<file path="config.mk">
export PLATFORM = ihp-sg13g2
export DESIGN_NAME = sdp_be_arbiter
export DESIGN_NICKNAME = d
export VERILOG_FILES = /design/src/rtl/sdp_be_arb_pkg.sv /design/src/rtl/sdp_rr_arb2.sv /design/src/rtl/sdp_be_arbiter.sv
export SDC_FILE = /design/constraint.sdc
export NUM_CORES = 1
export LEC_CHECK = 0
export BUFFER_PORTS_ARGS = -buffer_cell sg13g2_buf_2
export CAP_MARGIN = 5
export CELL_PAD_IN_SITES_DETAIL_PLACEMENT = 0
export CELL_PAD_IN_SITES_GLOBAL_PLACEMENT = 1
export CORE_ASPECT_RATIO = 0.9
export CORE_MARGIN = 17
export CORE_UTILIZATION = 23
export DETAILED_ROUTE_END_ITERATION = 12
export GPL_TIMING_DRIVEN = 0
export PLACE_DENSITY_LB_ADDON = 0.25
export SLEW_MARGIN = 20
export SYNTH_ARGS = -nofsm -noshare
export SYNTH_HDL_FRONTEND = slang
export SYNTH_SLANG_ARGS = --single-unit
export TNS_END_PERCENT = 10
</file>
<file path="constraint.sdc">
create_clock -name clk -period 2.55 [get_ports clk]
set_clock_uncertainty 0.05 [all_clocks]
set_input_delay 0.1275 -clock clk [delete_from_list [all_inputs] [get_ports clk]]
set_output_delay 0.1275 -clock clk [all_outputs]
set_load 0.02 [all_outputs]
</file>
<file path="src/rtl/sdp_be_arb_pkg.sv">
// Shared types and default widths for the simple-dual-port byte-enable BRAM arbiter.
// The top module derives its parameter defaults from the localparams below.
package sdp_be_arb_pkg;

    localparam int NBYTES_DEF    = 4;
    localparam int BYTEWIDTH_DEF = 8;
    localparam int WDBITS_DEF    = NBYTES_DEF * BYTEWIDTH_DEF;
    localparam int ABITS_DEF     = 10;
    localparam int STALL_MAX_DEF = 3;
    localparam int STALL_BITS    = 4;

    typedef enum logic {
        NORMAL    = 1'b0,
        READ_PRIO = 1'b1
    } mode_e;

    typedef struct packed {
        logic [ABITS_DEF-1:0]  addr;
        logic [WDBITS_DEF-1:0] data;
        logic [NBYTES_DEF-1:0] be;
    } wr_req_t;

    // A write only disturbs a read when it actually touches at least one lane.
    function automatic logic req_conflicts(input wr_req_t req, input logic [ABITS_DEF-1:0] raddr);
        return (req.be != '0) && (req.addr == raddr);
    endfunction

endpackage

</file>
<file path="src/rtl/sdp_rr_arb2.sv">
// Two-way round-robin arbiter with per-requester mask; remembers the last winner
// so the other requester wins the next tie.
module sdp_rr_arb2 (
    input  logic       clk,
    input  logic       rst_n,
    input  logic [1:0] i_req,
    input  logic [1:0] i_mask,
    output logic [1:0] o_grant
);

    logic       r_rr_last;
    logic [1:0] w_elig;

    assign w_elig = i_req & ~i_mask;

    always_comb begin
        o_grant = w_elig;
        if (&w_elig) begin
            o_grant = r_rr_last ? 2'b01 : 2'b10;
        end
    end

    // Reset value 1 lets requester 0 win the very first tie.
    always_ff @(posedge clk or negedge rst_n) begin
        if (!rst_n) begin
            r_rr_last <= 1'b1;
        end else if (|o_grant) begin
            r_rr_last <= o_grant[1];
        end
    end

endmodule

</file>
<file path="src/rtl/sdp_be_arbiter.sv">
// Write-port round-robin sharing plus read scheduling with collision stall and
// anti-starvation escalation for one byte-enable BRAM. Optional perf counters: SDP_BE_ARB_PERF_EN.
module sdp_be_arbiter
    import sdp_be_arb_pkg::*;
#(
    parameter int NBYTES    = NBYTES_DEF,
    parameter int BYTEWIDTH = BYTEWIDTH_DEF,
    parameter int ABITS     = ABITS_DEF,
    parameter int STALL_MAX = STALL_MAX_DEF,
    localparam int WDBITS   = NBYTES * BYTEWIDTH
) (
    input  logic              clk,
    input  logic              rst_n,
    input  logic              w0_valid,
    output logic              w0_ready,
    input  logic [ABITS-1:0]  w0_addr,
    input  logic [WDBITS-1:0] w0_data,
    input  logic [NBYTES-1:0] w0_be,
    input  logic              w1_valid,
    output logic              w1_ready,
    input  logic [ABITS-1:0]  w1_addr,
    input  logic [WDBITS-1:0] w1_data,
    input  logic [NBYTES-1:0] w1_be,
    input  logic              r_valid,
    output logic              r_ready,
    input  logic [ABITS-1:0]  r_addr,
    output logic              rsp_valid,
    output logic [WDBITS-1:0] rsp_data,
    output logic              ram_we,
    output logic [ABITS-1:0]  ram_wa,
    output logic [WDBITS-1:0] ram_wd,
    output logic [NBYTES-1:0] ram_be,
    output logic [ABITS-1:0]  ram_ra,
    input  logic [WDBITS-1:0] ram_rd
`ifdef SDP_BE_ARB_PERF_EN
    ,
    output logic [31:0]       perf_w0_cnt,
    output logic [31:0]       perf_w1_cnt,
    output logic [31:0]       perf_stall_cnt
`endif
);

    mode_e                 r_mode, w_mode_nxt;
    logic [STALL_BITS-1:0] r_stall_cnt, w_stall_nxt;
    logic                  r_rsp_valid;

    wr_req_t    w_req0, w_req1, w_sel;
    logic       w_conf0, w_conf1;
    logic [1:0] w_mask, w_grant;
    logic       w_any_grant, w_collide, w_rd_accept;

    assign w_req0  = '{addr: w0_addr, data: w0_data, be: w0_be};
    assign w_req1  = '{addr: w1_addr, data: w1_data, be: w1_be};
    assign w_conf0 = req_conflicts(w_req0, r_addr);
    assign w_conf1 = req_conflicts(w_req1, r_addr);

    // In read-priority mode, writes that would corrupt the pending read sit out one cycle.
    assign w_mask = (r_mode == READ_PRIO) ? {w_conf1, w_conf0} : 2'b00;

    sdp_rr_arb2 u_rr_arb (
        .clk     (clk),
        .rst_n   (rst_n),
        .i_req   ({w1_valid, w0_valid}),
        .i_mask  (w_mask),
        .o_grant (w_grant)
    );

    assign w_sel       = w_grant[1] ? w_req1 : w_req0;
    assign w_any_grant = |w_grant;
    assign w_collide   = w_any_grant && req_conflicts(w_sel, r_addr);
    assign w_rd_accept = r_valid && ((r_mode == READ_PRIO) || !w_collide);

    assign w0_ready  = w_grant[0] & rst_n;
    assign w1_ready  = w_grant[1] & rst_n;
    assign r_ready   = w_rd_accept & rst_n;
    assign ram_we    = w_any_grant & (w_sel.be != '0) & rst_n;
    assign ram_wa    = w_sel.addr;
    assign ram_wd    = w_sel.data;
    assign ram_be    = w_sel.be;
    assign ram_ra    = r_addr;
    assign rsp_valid = r_rsp_valid;
    assign rsp_data  = ram_rd;

    always_ff @(posedge clk or negedge rst_n) begin
        if (!rst_n) begin
            r_mode      <= NORMAL;
            r_stall_cnt <= '0;
            r_rsp_valid <= 1'b0;
        end else begin
            r_mode      <= w_mode_nxt;
            r_stall_cnt <= w_stall_nxt;
            r_rsp_valid <= w_rd_accept;
        end
    end

    // Read-priority lasts exactly one cycle, then the stall count starts over.
    always_comb begin
        w_mode_nxt  = r_mode;
        w_stall_nxt = r_stall_cnt;
        case (r_mode)
            NORMAL: begin
                if (r_valid && w_collide) begin
                    w_stall_nxt = r_stall_cnt + 1'b1;
                    if (w_stall_nxt == STALL_BITS'(STALL_MAX)) begin
                        w_mode_nxt = READ_PRIO;
                    end
                end else begin
                    w_stall_nxt = '0;
                end
            end
            READ_PRIO: begin
                w_mode_nxt  = NORMAL;
                w_stall_nxt = '0;
            end
            default: begin
                w_mode_nxt  = NORMAL;
                w_stall_nxt = '0;
            end
        endcase
    end

`ifdef SDP_BE_ARB_PERF_EN
    logic [31:0] r_perf_w0, r_perf_w1, r_perf_stall;

    // Counters stick at all-ones rather than wrapping.
    always_ff @(posedge clk or negedge rst_n) begin
        if (!rst_n) begin
            r_perf_w0    <= '0;
            r_perf_w1    <= '0;
            r_perf_stall <= '0;
        end else begin
            if (w_grant[0] && (r_perf_w0 != '1)) r_perf_w0 <= r_perf_w0 + 32'd1;
            if (w_grant[1] && (r_perf_w1 != '1)) r_perf_w1 <= r_perf_w1 + 32'd1;
            if (r_valid && !w_rd_accept && (r_perf_stall != '1)) r_perf_stall <= r_perf_stall + 32'd1;
        end
    end

    assign perf_w0_cnt    = r_perf_w0;
    assign perf_w1_cnt    = r_perf_w1;
    assign perf_stall_cnt = r_perf_stall;
`endif

endmodule

</file>
==> results of run 1 <==
-- path summary, 6_finish.rpt --
check,start,endpoint,cells past startpoint
worst max register to register,r_mode,r_mode,8
worst min register to register,r_stall_cnt[3],r_mode,1
min in group clk,r_valid,rsp_valid,2
worst min-delay path,rst_n,rsp_valid,1
worst max-delay path,w1_be[3],ram_be[2],11
max in group asynchronous,rst_n,r_mode,2
-- through the flow --
| stage | util (%) | setup WS (ps) | total power (uW) | cells |
|---|---|---|---|---|
| final | 41.1 | 343 | 585 | 409 |
| after global routing | 41.1 | 87.5 | 623 | 409 |
| after CTS | 41.1 | 248 | 591 | 409 |
| after detailed placement | 40.7 | 245 | 516 | 405 |
| after global placement | 40.3 | 373 | 511 | 399 |
| after floorplan | - | 777 | 349 | 200 |
-- sequential cells by signal, summed over array words and instances (netlist names) --
signal              flops
rsp_valid               1
r_mode                  1
u_rr_arb.r_rr_last      1
r_stall_cnt             4
-- power groups by stage --
stage | Sequential, uW | Clock, uW | Combinational (uW)
2_1_floorplan | 154 | 0 | 194
3_3_place_gp | 154 | 0 | 357
3_5_place_dp | 154 | 0 | 362
4_1_cts | 152 | 75.1 | 364
5_1_grt | 152 | 82.1 | 389
6_report | 152 | 72.8 | 360
-- worst max-delay path, stage by stage --
cell and delay [ps]:
buf_2 60, nor4_1 300, nor4_1 160, a221oi_1 180
buf_4 160, buf_1 100, buf_1 200, buf_1 160
buf_1 250, mux2_1 230, buf_2 110
-- cell usage after synthesis (2+ instances only) --
library cell	instances	area, sq um
nor3_1	5	45.4
xor2_1	18	261
a21oi_1	2	18.1
mux2_1	49	889
and2_1	5	45.4
nand2b_1	6	54.4
nor4_2	5	109
nor2_1	7	50.8
nor2b_1	6	54.4
or3_1	2	25.4
nor4_1	4	43.5
inv_1	6	32.7
xnor2_1	8	116
nand4_1	4	43.5
nand3_1	3	27.2
or4_1	2	29.0
nand2_1	5	36.3
buf_1	47	341
o21ai_1	2	18.1
dfrbpq_1	7	343
-- logic make-up (layout without fill, tap and decap cells) --
| kind of cell | count (synthesis) | after routing |
|---|---|---|
| AO/OA/AOI/OAI | 6 | 6 |
| XOR/XNOR | 26 | 26 |
| buffers and inverters | 54 | 263 |
| flip-flops | 7 | 7 |
| multiplexers | 50 | 50 |
| AND/OR/NAND/NOR | 57 | 57 |
-- per-layer routing --
layer | vias up | share of wire [%]
Metal1 | 1074 | -
Metal5 | - | 0
Metal2 | 827 | 48
Metal4 | 0 | 0.41
Metal3 | 8 | 51
-- final cells by class --
class	instances	area (sq um)	share of cell area (%)
Buffer	48	356	7.77
Clock buffer	3	43.5	0.951
Clock inverter	1	5.44	0.119
Inverter	6	32.7	0.713
Multi-Input combinational cell	139	1950	42.6
Sequential cell	7	343	7.49
Timing Repair Buffer	205	1850	40.4
==> impl_results.md, run 1 <==
- Status: finished, final reports clean
- Sequential share of the synthesized area: between 10 and 15%
- Metal2 WL: around 5600 microns
- P_int: 379 uW
- Layout filler cell count: roughly 750
- Post-synthesis cell count: 200
- Clk sink count: 7
- Sw Share: roughly a third
- Ys flop type: dfrbpq_1
- Final setup fails: 0
- Setup TNS: 0 ps
- DRC viols: 0
- Area growth, synth to finish: 70.8%
- Multiplexer share of the synthesized area: around 34%
- Min-Delay Path Class: in2async
- Starting Density: 24.1%
- Total gr overflow: 0
- Total Die Area: around 20,000 sq um
- Setup bufs post-CTS: 0
- Post-Route WL: between 10,000 and 15,000 microns
- Cell area after synthesis: between 2000 and 3000 sq um
- CTS Buf Count: 3
- Logic pwr share: 61.5%
- Initial antenna violation count: 0
- Die span in y: between 100 and 150 microns
- Final Max Slew Viols: 0
- Clk pwr share: 12.4%
- First-pass GRT wire length: roughly 16,000 microns
- #FFs+latches synth: 7
- Relative slew slack: a little over four fifths
- Mapped Nets: roughly 340
- Post-layout min period: between 2000 and 2500 ps
- Pwr Density: between 100 and 150 nW/um^2
- Antenna Violating Nets Remaining: 0
- Simple-gate portion of the synthesized area: 22.4%
- N_diodes: 0
- Metal4 usage: 0%
- Placer congestion estimate: just over 0.5
- Vias: approximately 1,900
- Maximum vdd drop: 1.44 mV
- Hold_buf cts: 0
- CP arrival: ~2000 ps
- Metal2 track demand over resource: 16.1%
- XOR/XNOR Fraction of Synth Area: ~14%
- Top-Level Pins: 232
- Via density per instance: roughly 4.7
- Clock transition at path regs: ~30 ps
- Synth unique cells: 27
- Endpoint class of the critical path: output pin
- Fmax: 453 MHz
- Crit share post-route: between 80 and 90%
- Row cnt: 26
- Taps Inserted: 0
- Root Buffer: buf_4
- Most frequent cells in the layout: buf_2 (199), buf_1 (53), mux2_1 (49)
- Synth warnings: 1
- CP Class: in2out
- Worst Path Max Fanout: 8
- Worst R2R Setup Slack: 720 ps
- Initial drt markers: 45
- Largest family of logic cells by synthesized area: multiplexers
- Dpl cell area: 4530 sq um
- Sequential power share: 26.0%
- Core area: between 10,000 and 15,000 sq um
- Die width: 148 microns
- Clock tree buffer depth: 2
- Number of port buffers: between 150 and 200
- Cts repair resizes: 0
- CTS tree: built
- Worst slew pin tran: 392 ps
- 1st-pass router iterations: 4
- Max-fanout violation count: 0
- Vias in the first global route: between 2,000 and 2,500
- Worst-Skew Late Latency: between 150 and 200 ps
- GR Util All Layers: under 10%
- # H-tree levels: 1
- Design Area, Final: around 4600 sq um
- Routed wl Metal4: 47 microns
- Synthesized area per cell: 13.4 sq um
- Avg WL per Cell: 28.4 microns
- GRT Metal3 Usage: between 10 and 15%
- Post-DP HPWL: around 11,000 microns
- Worst EP required: between 2000 and 2500 ps
- Largest net degree at the start of global routing: 9
- Compound-Gate Fraction of Synth Area: under 10%
- RSZ-0062 raised after global routing: false
- Top Usage Layer GRT: Metal2
- Final hold vios: 0
- Startpoint Class: input pin
- Leading cell type in the layout, fill and taps excluded: buf_2
- Net Switching: 206 uW
- Fraction of layout cells with a size suffix above 1: about half
- Metal3 routed WL: 5970 microns
- Static Leak: 0.433 uW
- Worst hold slack: 88.5 ps
- MaxCap Viol Count: 0
- Final net count: ~550
Power figures use the tool's default switching activity.
==> run 2, diff against run 1 <==
--- a/config.mk
+++ b/config.mk
@@ -6,16 +6,14 @@
 export NUM_CORES = 1
 export LEC_CHECK = 0
 export BUFFER_PORTS_ARGS = -buffer_cell sg13g2_buf_2
-export CAP_MARGIN = 5
 export CELL_PAD_IN_SITES_DETAIL_PLACEMENT = 0
 export CELL_PAD_IN_SITES_GLOBAL_PLACEMENT = 1
-export CORE_ASPECT_RATIO = 0.9
+export CORE_ASPECT_RATIO = 0.5
 export CORE_MARGIN = 17
 export CORE_UTILIZATION = 23
 export DETAILED_ROUTE_END_ITERATION = 12
 export GPL_TIMING_DRIVEN = 0
 export PLACE_DENSITY_LB_ADDON = 0.25
-export SLEW_MARGIN = 20
 export SYNTH_ARGS = -nofsm -noshare
 export SYNTH_HDL_FRONTEND = slang
 export SYNTH_SLANG_ARGS = --single-unit
==> run 2 against run 1 <==
  * Maximum frequency shrank 3.3%
  * Via count increased by 2.7%
  * Routed wire length up 2.9%
  * Cell area up 0.59%
  * Worst hold slack improved by 43 ps
  * Cell count unchanged
  * Sequential share of layout area is essentially flat
  * Highest routed layer unchanged
  * Critical path type unchanged
  * Total power grew 8.3%
  * Register-to-register slack lost 20 ps
  * Die area is 2.2% higher
  * Critical endpoint unchanged
  * Critical path depth is the same
==> impl_results.md, run 2 (synthesis results as in run 1) <==
- Area growth, synth to finish: 71.8%
- Hold_buf cts: 0
- Fmax: between 400 and 500 MHz
- Fraction of layout cells with a size suffix above 1: 51.1%
- CTS Buf Count: 3
- Sw Share: around a third
- Clk sink count: 7
- Post-layout min period: around 2300 ps
- # H-tree levels: 1
- Placer congestion estimate: 0.539
- Setup TNS: 0 ps
- Post-DP HPWL: ~11,000 microns
- Worst slew pin tran: roughly 420 ps
- Taps Inserted: 0
- Post-Route WL: roughly 12,000 microns
- Final hold vios: 0
- Min-Delay Path Class: in2reg
- Die span in y: roughly 110 microns
- Crit share post-route: between 80% and 90%
- Die width: ~190 microns
- RSZ-0062 raised after global routing: false
- Status: finished, final reports clean
- Max-fanout violation count: 0
- Startpoint Class: input pin
- Metal3 routed WL: between 5000 and 6000 microns
- Antenna Violating Nets Remaining: 0
- Pwr Density: 138 nW/um^2
- Static Leak: between 0.4 and 0.5 uW
- Initial antenna violation count: 0
- Setup bufs post-CTS: 0
- GR Util All Layers: ~6.9%
- Most frequent cells in the layout: buf_2 (199), buf_1 (53), mux2_1 (49)
- DRC viols: 0
- Total Die Area: ~21,000 sq um
- CTS tree: built
- Net Switching: approximately 210 uW
- N_diodes: 0
- Avg WL per Cell: between 20 and 30 microns
- Logic pwr share: a little under three fifths
- Core area: roughly 11,000 sq um
- Final Max Slew Viols: 0
- 1st-pass router iterations: 4
- Starting Density: about a quarter
- Final setup fails: 0
- Sequential power share: between 20% and 30%
- Vias in the first global route: roughly 2,100
- Relative slew slack: between 80% and 90%
- Top-Level Pins: 232
- First-pass GRT wire length: approximately 16,000 microns
- Largest net degree at the start of global routing: 9
- Routed wl Metal4: 17 microns
- Clock transition at path regs: ~20 ps
- Worst hold slack: 132 ps
- MaxCap Viol Count: 0
- Final net count: between 500 and 600
- Total gr overflow: 0
- Maximum vdd drop: between 1.5 and 2 mV
- CP Class: in2out
- CP arrival: approximately 2100 ps
- P_int: ~420 uW
- Root Buffer: buf_8
- Endpoint class of the critical path: output pin
- Largest Register: r_stall_cnt
- Initial drt markers: 110
- Worst Path Max Fanout: 8
- Clock tree buffer depth: 2
- Metal2 WL: around 6500 microns
- Via density per instance: roughly 4.8
- Cts repair resizes: 0
- Worst EP required: approximately 2400 ps
- Worst-Skew Late Latency: 120 ps
- Max FFs per register: 4
- Vias: just under 2,000
- Clk pwr share: about a fifth
- Number of port buffers: 199
- Row cnt: 19
- Leading cell type in the layout, fill and taps excluded: buf_2
[run 2: worst max-delay path, stage by stage]
cell	delay, ps
buf_2	60
nor4_1	320
nor4_1	160
a221oi_1	180
buf_4	170
buf_1	130
buf_1	220
buf_1	170
buf_1	240
mux2_1	220
buf_2	100
[run 2: power groups by stage]
stage / clock network [uW] / registers, uW / logic, uW
CTS: 122 / 153 / 365
floorplan: 0 / 154 / 194
detailed placement: 0 / 154 / 364
global route: 127 / 153 / 388
finish: 120 / 153 / 361
global placement: 0 / 154 / 358
[run 2: area by class of cell]
class / instances / area (sq um)
flip-flops and latches: 7 / 343
fillers: 710 / 6320
multi-input cells: 139 / 1950
repair buffers: 205 / 1850
plain buffers: 48 / 356
clock buffers: 3 / 70.8
inverters: 6 / 32.7
clock inverters: 1 / 5.44
[run 2: per-layer routing]
layer   share of wire [%]  vias to the layer above  GRT usage (%)
Metal2                 55                      875           17.7
Metal4               0.14                        0              0
Metal3                 45                        6           10.7
Metal5                  0                        -              0
Metal1                  -                     1079              -
[run 2: worst paths after layout]
kind | start | end | slack (ps) | cells after the start
min reg2reg | r_stall_cnt[3] | r_mode | 230 | 1
min in group asynchronous | rst_n | rsp_valid | 150 | 1
max in group asynchronous | rst_n | r_stall_cnt[0] | 2040 | 2
min | r_valid | rsp_valid | 130 | 2
max reg2reg | r_mode | r_mode | 700 | 8
max | w1_be[3] | ram_be[2] | 270 | 11
[run 2: per-stage QoR]
stage	power (uW)	std cells	area (sq um)	worst slack [ps]	utilization, %
5_1_grt	668	409	4600	39.4	42.1
3_5_place_dp	517	405	4530	199	41.4
4_1_cts	639	409	4600	196	42.1
3_3_place_gp	512	399	4490	306	41.0
2_1_floorplan	349	200	2680	777	-
6_report	634	409	4600	268	42.1
==> run 3, diff against run 2 <==
--- a/config.mk
+++ b/config.mk
@@ -14,6 +14,7 @@
 export DETAILED_ROUTE_END_ITERATION = 12
 export GPL_TIMING_DRIVEN = 0
 export PLACE_DENSITY_LB_ADDON = 0.25
+export RECOVER_POWER = 50
 export SYNTH_ARGS = -nofsm -noshare
 export SYNTH_HDL_FRONTEND = slang
 export SYNTH_SLANG_ARGS = --single-unit
==> run 3 against run 2 <==
  * Sequential share of layout area up 0.13 points
  * Highest routed layer unchanged
  * Utilization shrank 0.73 points
  * Cell area shrank 1.7%
  * Maximum frequency grew 0.12%
  * Critical endpoint unchanged
  * Setup slack gained 2.6 ps
  * Die area unchanged
  * Largest cell class unchanged
  * Total power shrank 1.2%
==> impl_results.md, run 3 (synthesis results as in run 1) <==
- Placed cell count: around 410
- N_diodes: 0
- Total Die Area: a little over 20,000 sq um
- Hold worst-path end: rsp_valid
- Cts repair resizes: 0
- Placer congestion estimate: between 0.5 and 0.6
- First-pass GRT wire length: around 16,000 microns
- Clk pwr share: between 10% and 20%
- Worst-Skew Late Latency: 120 ps
- Largest Register: r_stall_cnt
- Total gr overflow: 0
- Net Switching: about 210 uW
- # H-tree levels: 1
- Clk sink count: 7
- Setup TNS: 0 ps
- CP arrival: approximately 2100 ps
- Static Leak: 0.422 uW
- Post-layout min period: between 2000 and 2500 ps
- Final setup fails: 0
- Critical-path cell list: buf_2 -> nor4_1 -> nor4_1 -> a221oi_1 -> buf_4 -> buf_1 -> buf_1 -> buf_1 -> buf_1 -> mux2_1 -> buf_2
- R2r endpoint: r_mode
- Most frequent cells in the layout: buf_2 (155), buf_1 (97), mux2_1 (49)
- Final hold vios: 0
- Final Max Slew Viols: 0
- Endpoint class of the critical path: output pin
- CTS Buf Count: 3
- Max FFs per register: 4
- Worst path max stage delay: 320 ps
- Top-Level Pins: approximately 230
- Final Power: 627 uW
- Sequential power share: 24.4%
- Relative slew slack: 83.3%
- Status: finished, final reports clean
- Initial drt markers: 92
- P_int: roughly 420 uW
- Worst R2R Setup Slack: 700 ps
- Pwr Density: roughly 140 nW/um^2
- Clock tree buffer depth: 2
- Sw Share: 33.7%
- Worst Path Max Fanout: 8
- Max-fanout violation count: 0
- Via density per instance: approximately 4.8
- Fmax: 439 MHz
- Hold depth: 2
- Maximum vdd drop: 1.73 mV
- Die width: approximately 190 microns
- CTS tree: built
- Layout Cells excl Fill: just over 400
- Starting Density: between 20% and 30%
- Row cnt: 19
- Worst Reg2Reg Path Length in Cells: 8
- MaxCap Viol Count: 0
- CP max stage cell: nor4_1
- Largest net degree at the start of global routing: 9
- DRC viols: 0
- Worst path top cell family by delay: buffers and inverters
- Min-Delay Path Class: in2reg
- 1st-pass router iterations: 4
- Antenna Violating Nets Remaining: 0
- Hold Startpoint: r_valid
- Number of port buffers: between 150 and 200
- Layout filler cell count: roughly 740
- R2r startpoint: r_mode
- Startpoint Class: input pin
- Taps Inserted: 0
- Die span in y: around 110 microns
- Initial antenna violation count: 0
- Fraction of layout cells with a size suffix above 1: roughly two fifths
- Final net count: 549
- CP bufs+invs: 7
- Avg WL per Cell: ~30 microns
- Worst EP required: roughly 2400 ps
- Logic pwr share: a little under three fifths
- CP Class: in2out
- Post-route core utilization: roughly two fifths
- Top cell by count, worst path: buf_1
- Clock transition at path regs: 20 ps
- Hold_buf cts: 0
- Setup bufs post-CTS: 0
- Post-DP HPWL: 11,100 microns
- Vias: 1,961
- Worst slew pin tran: 418 ps
- Core area: 10,900 sq um
- Vias in the first global route: ~2,100
- Leading cell type in the layout, fill and taps excluded: buf_2
- RSZ-0062 raised after global routing: false
- Post-Route WL: about 12,000 microns
- Root Buffer: buf_8
- GR Util All Layers: just under 7%
- Crit share post-route: between 80% and 90%
- Area growth, synth to finish: 68.9%
[run 3: cell type report]
type	instances	area, sq um	area share [%]
buffer	48	356	7.86
timing repair buffer	205	1770	39.1
sequential	7	343	7.58
inverter	6	32.7	0.722
clock inverter	1	5.44	0.120
multi-input combinational	139	1950	43.1
clock buffer	3	70.8	1.56
[run 3: metrics by stage]
step	setup slack (ps)	hold slack [ps]	cell area (sq um)
after global routing	39.4	139	4530
after global placement	306	217	4490
after CTS	196	131	4600
after floorplan	777	164	2680
final	271	131	4530
after detailed placement	199	224	4530
[run 3: worst max-delay path by stage]
stage              start         to  slack (ps)  depth (start not counted)
3_5_place_dp    w1_be[3]  ram_wa[0]         200                         11
2_1_floorplan  r_addr[8]    r_ready         780                          9
4_1_cts         w1_be[3]  ram_wa[0]         200                         11
6_report        w1_be[3]  ram_be[2]         270                         11
5_1_grt         w1_be[3]  ram_be[2]          40                         11
3_3_place_gp    w1_be[3]    r_ready         310                         10
[run 3: per-layer routing]
| layer | up-vias | routed length, microns | global-route usage (%) |
|---|---|---|---|
| Metal5 | - | 0 | 0 |
| Metal1 | 1079 | - | - |
| Metal3 | 6 | 5430 | 10.7 |
| Metal4 | 0 | 21 | 0 |
| Metal2 | 876 | 6490 | 17.7 |
[run 3: power groups by stage]
stage                     Combinational (uW)  Sequential [uW]  Clock (uW)
after global routing                     381              153         127
after floorplan                          194              154           0
after detailed placement                 364              154           0
after CTS                                365              153         122
after global placement                   358              154           0
final                                    354              153         120
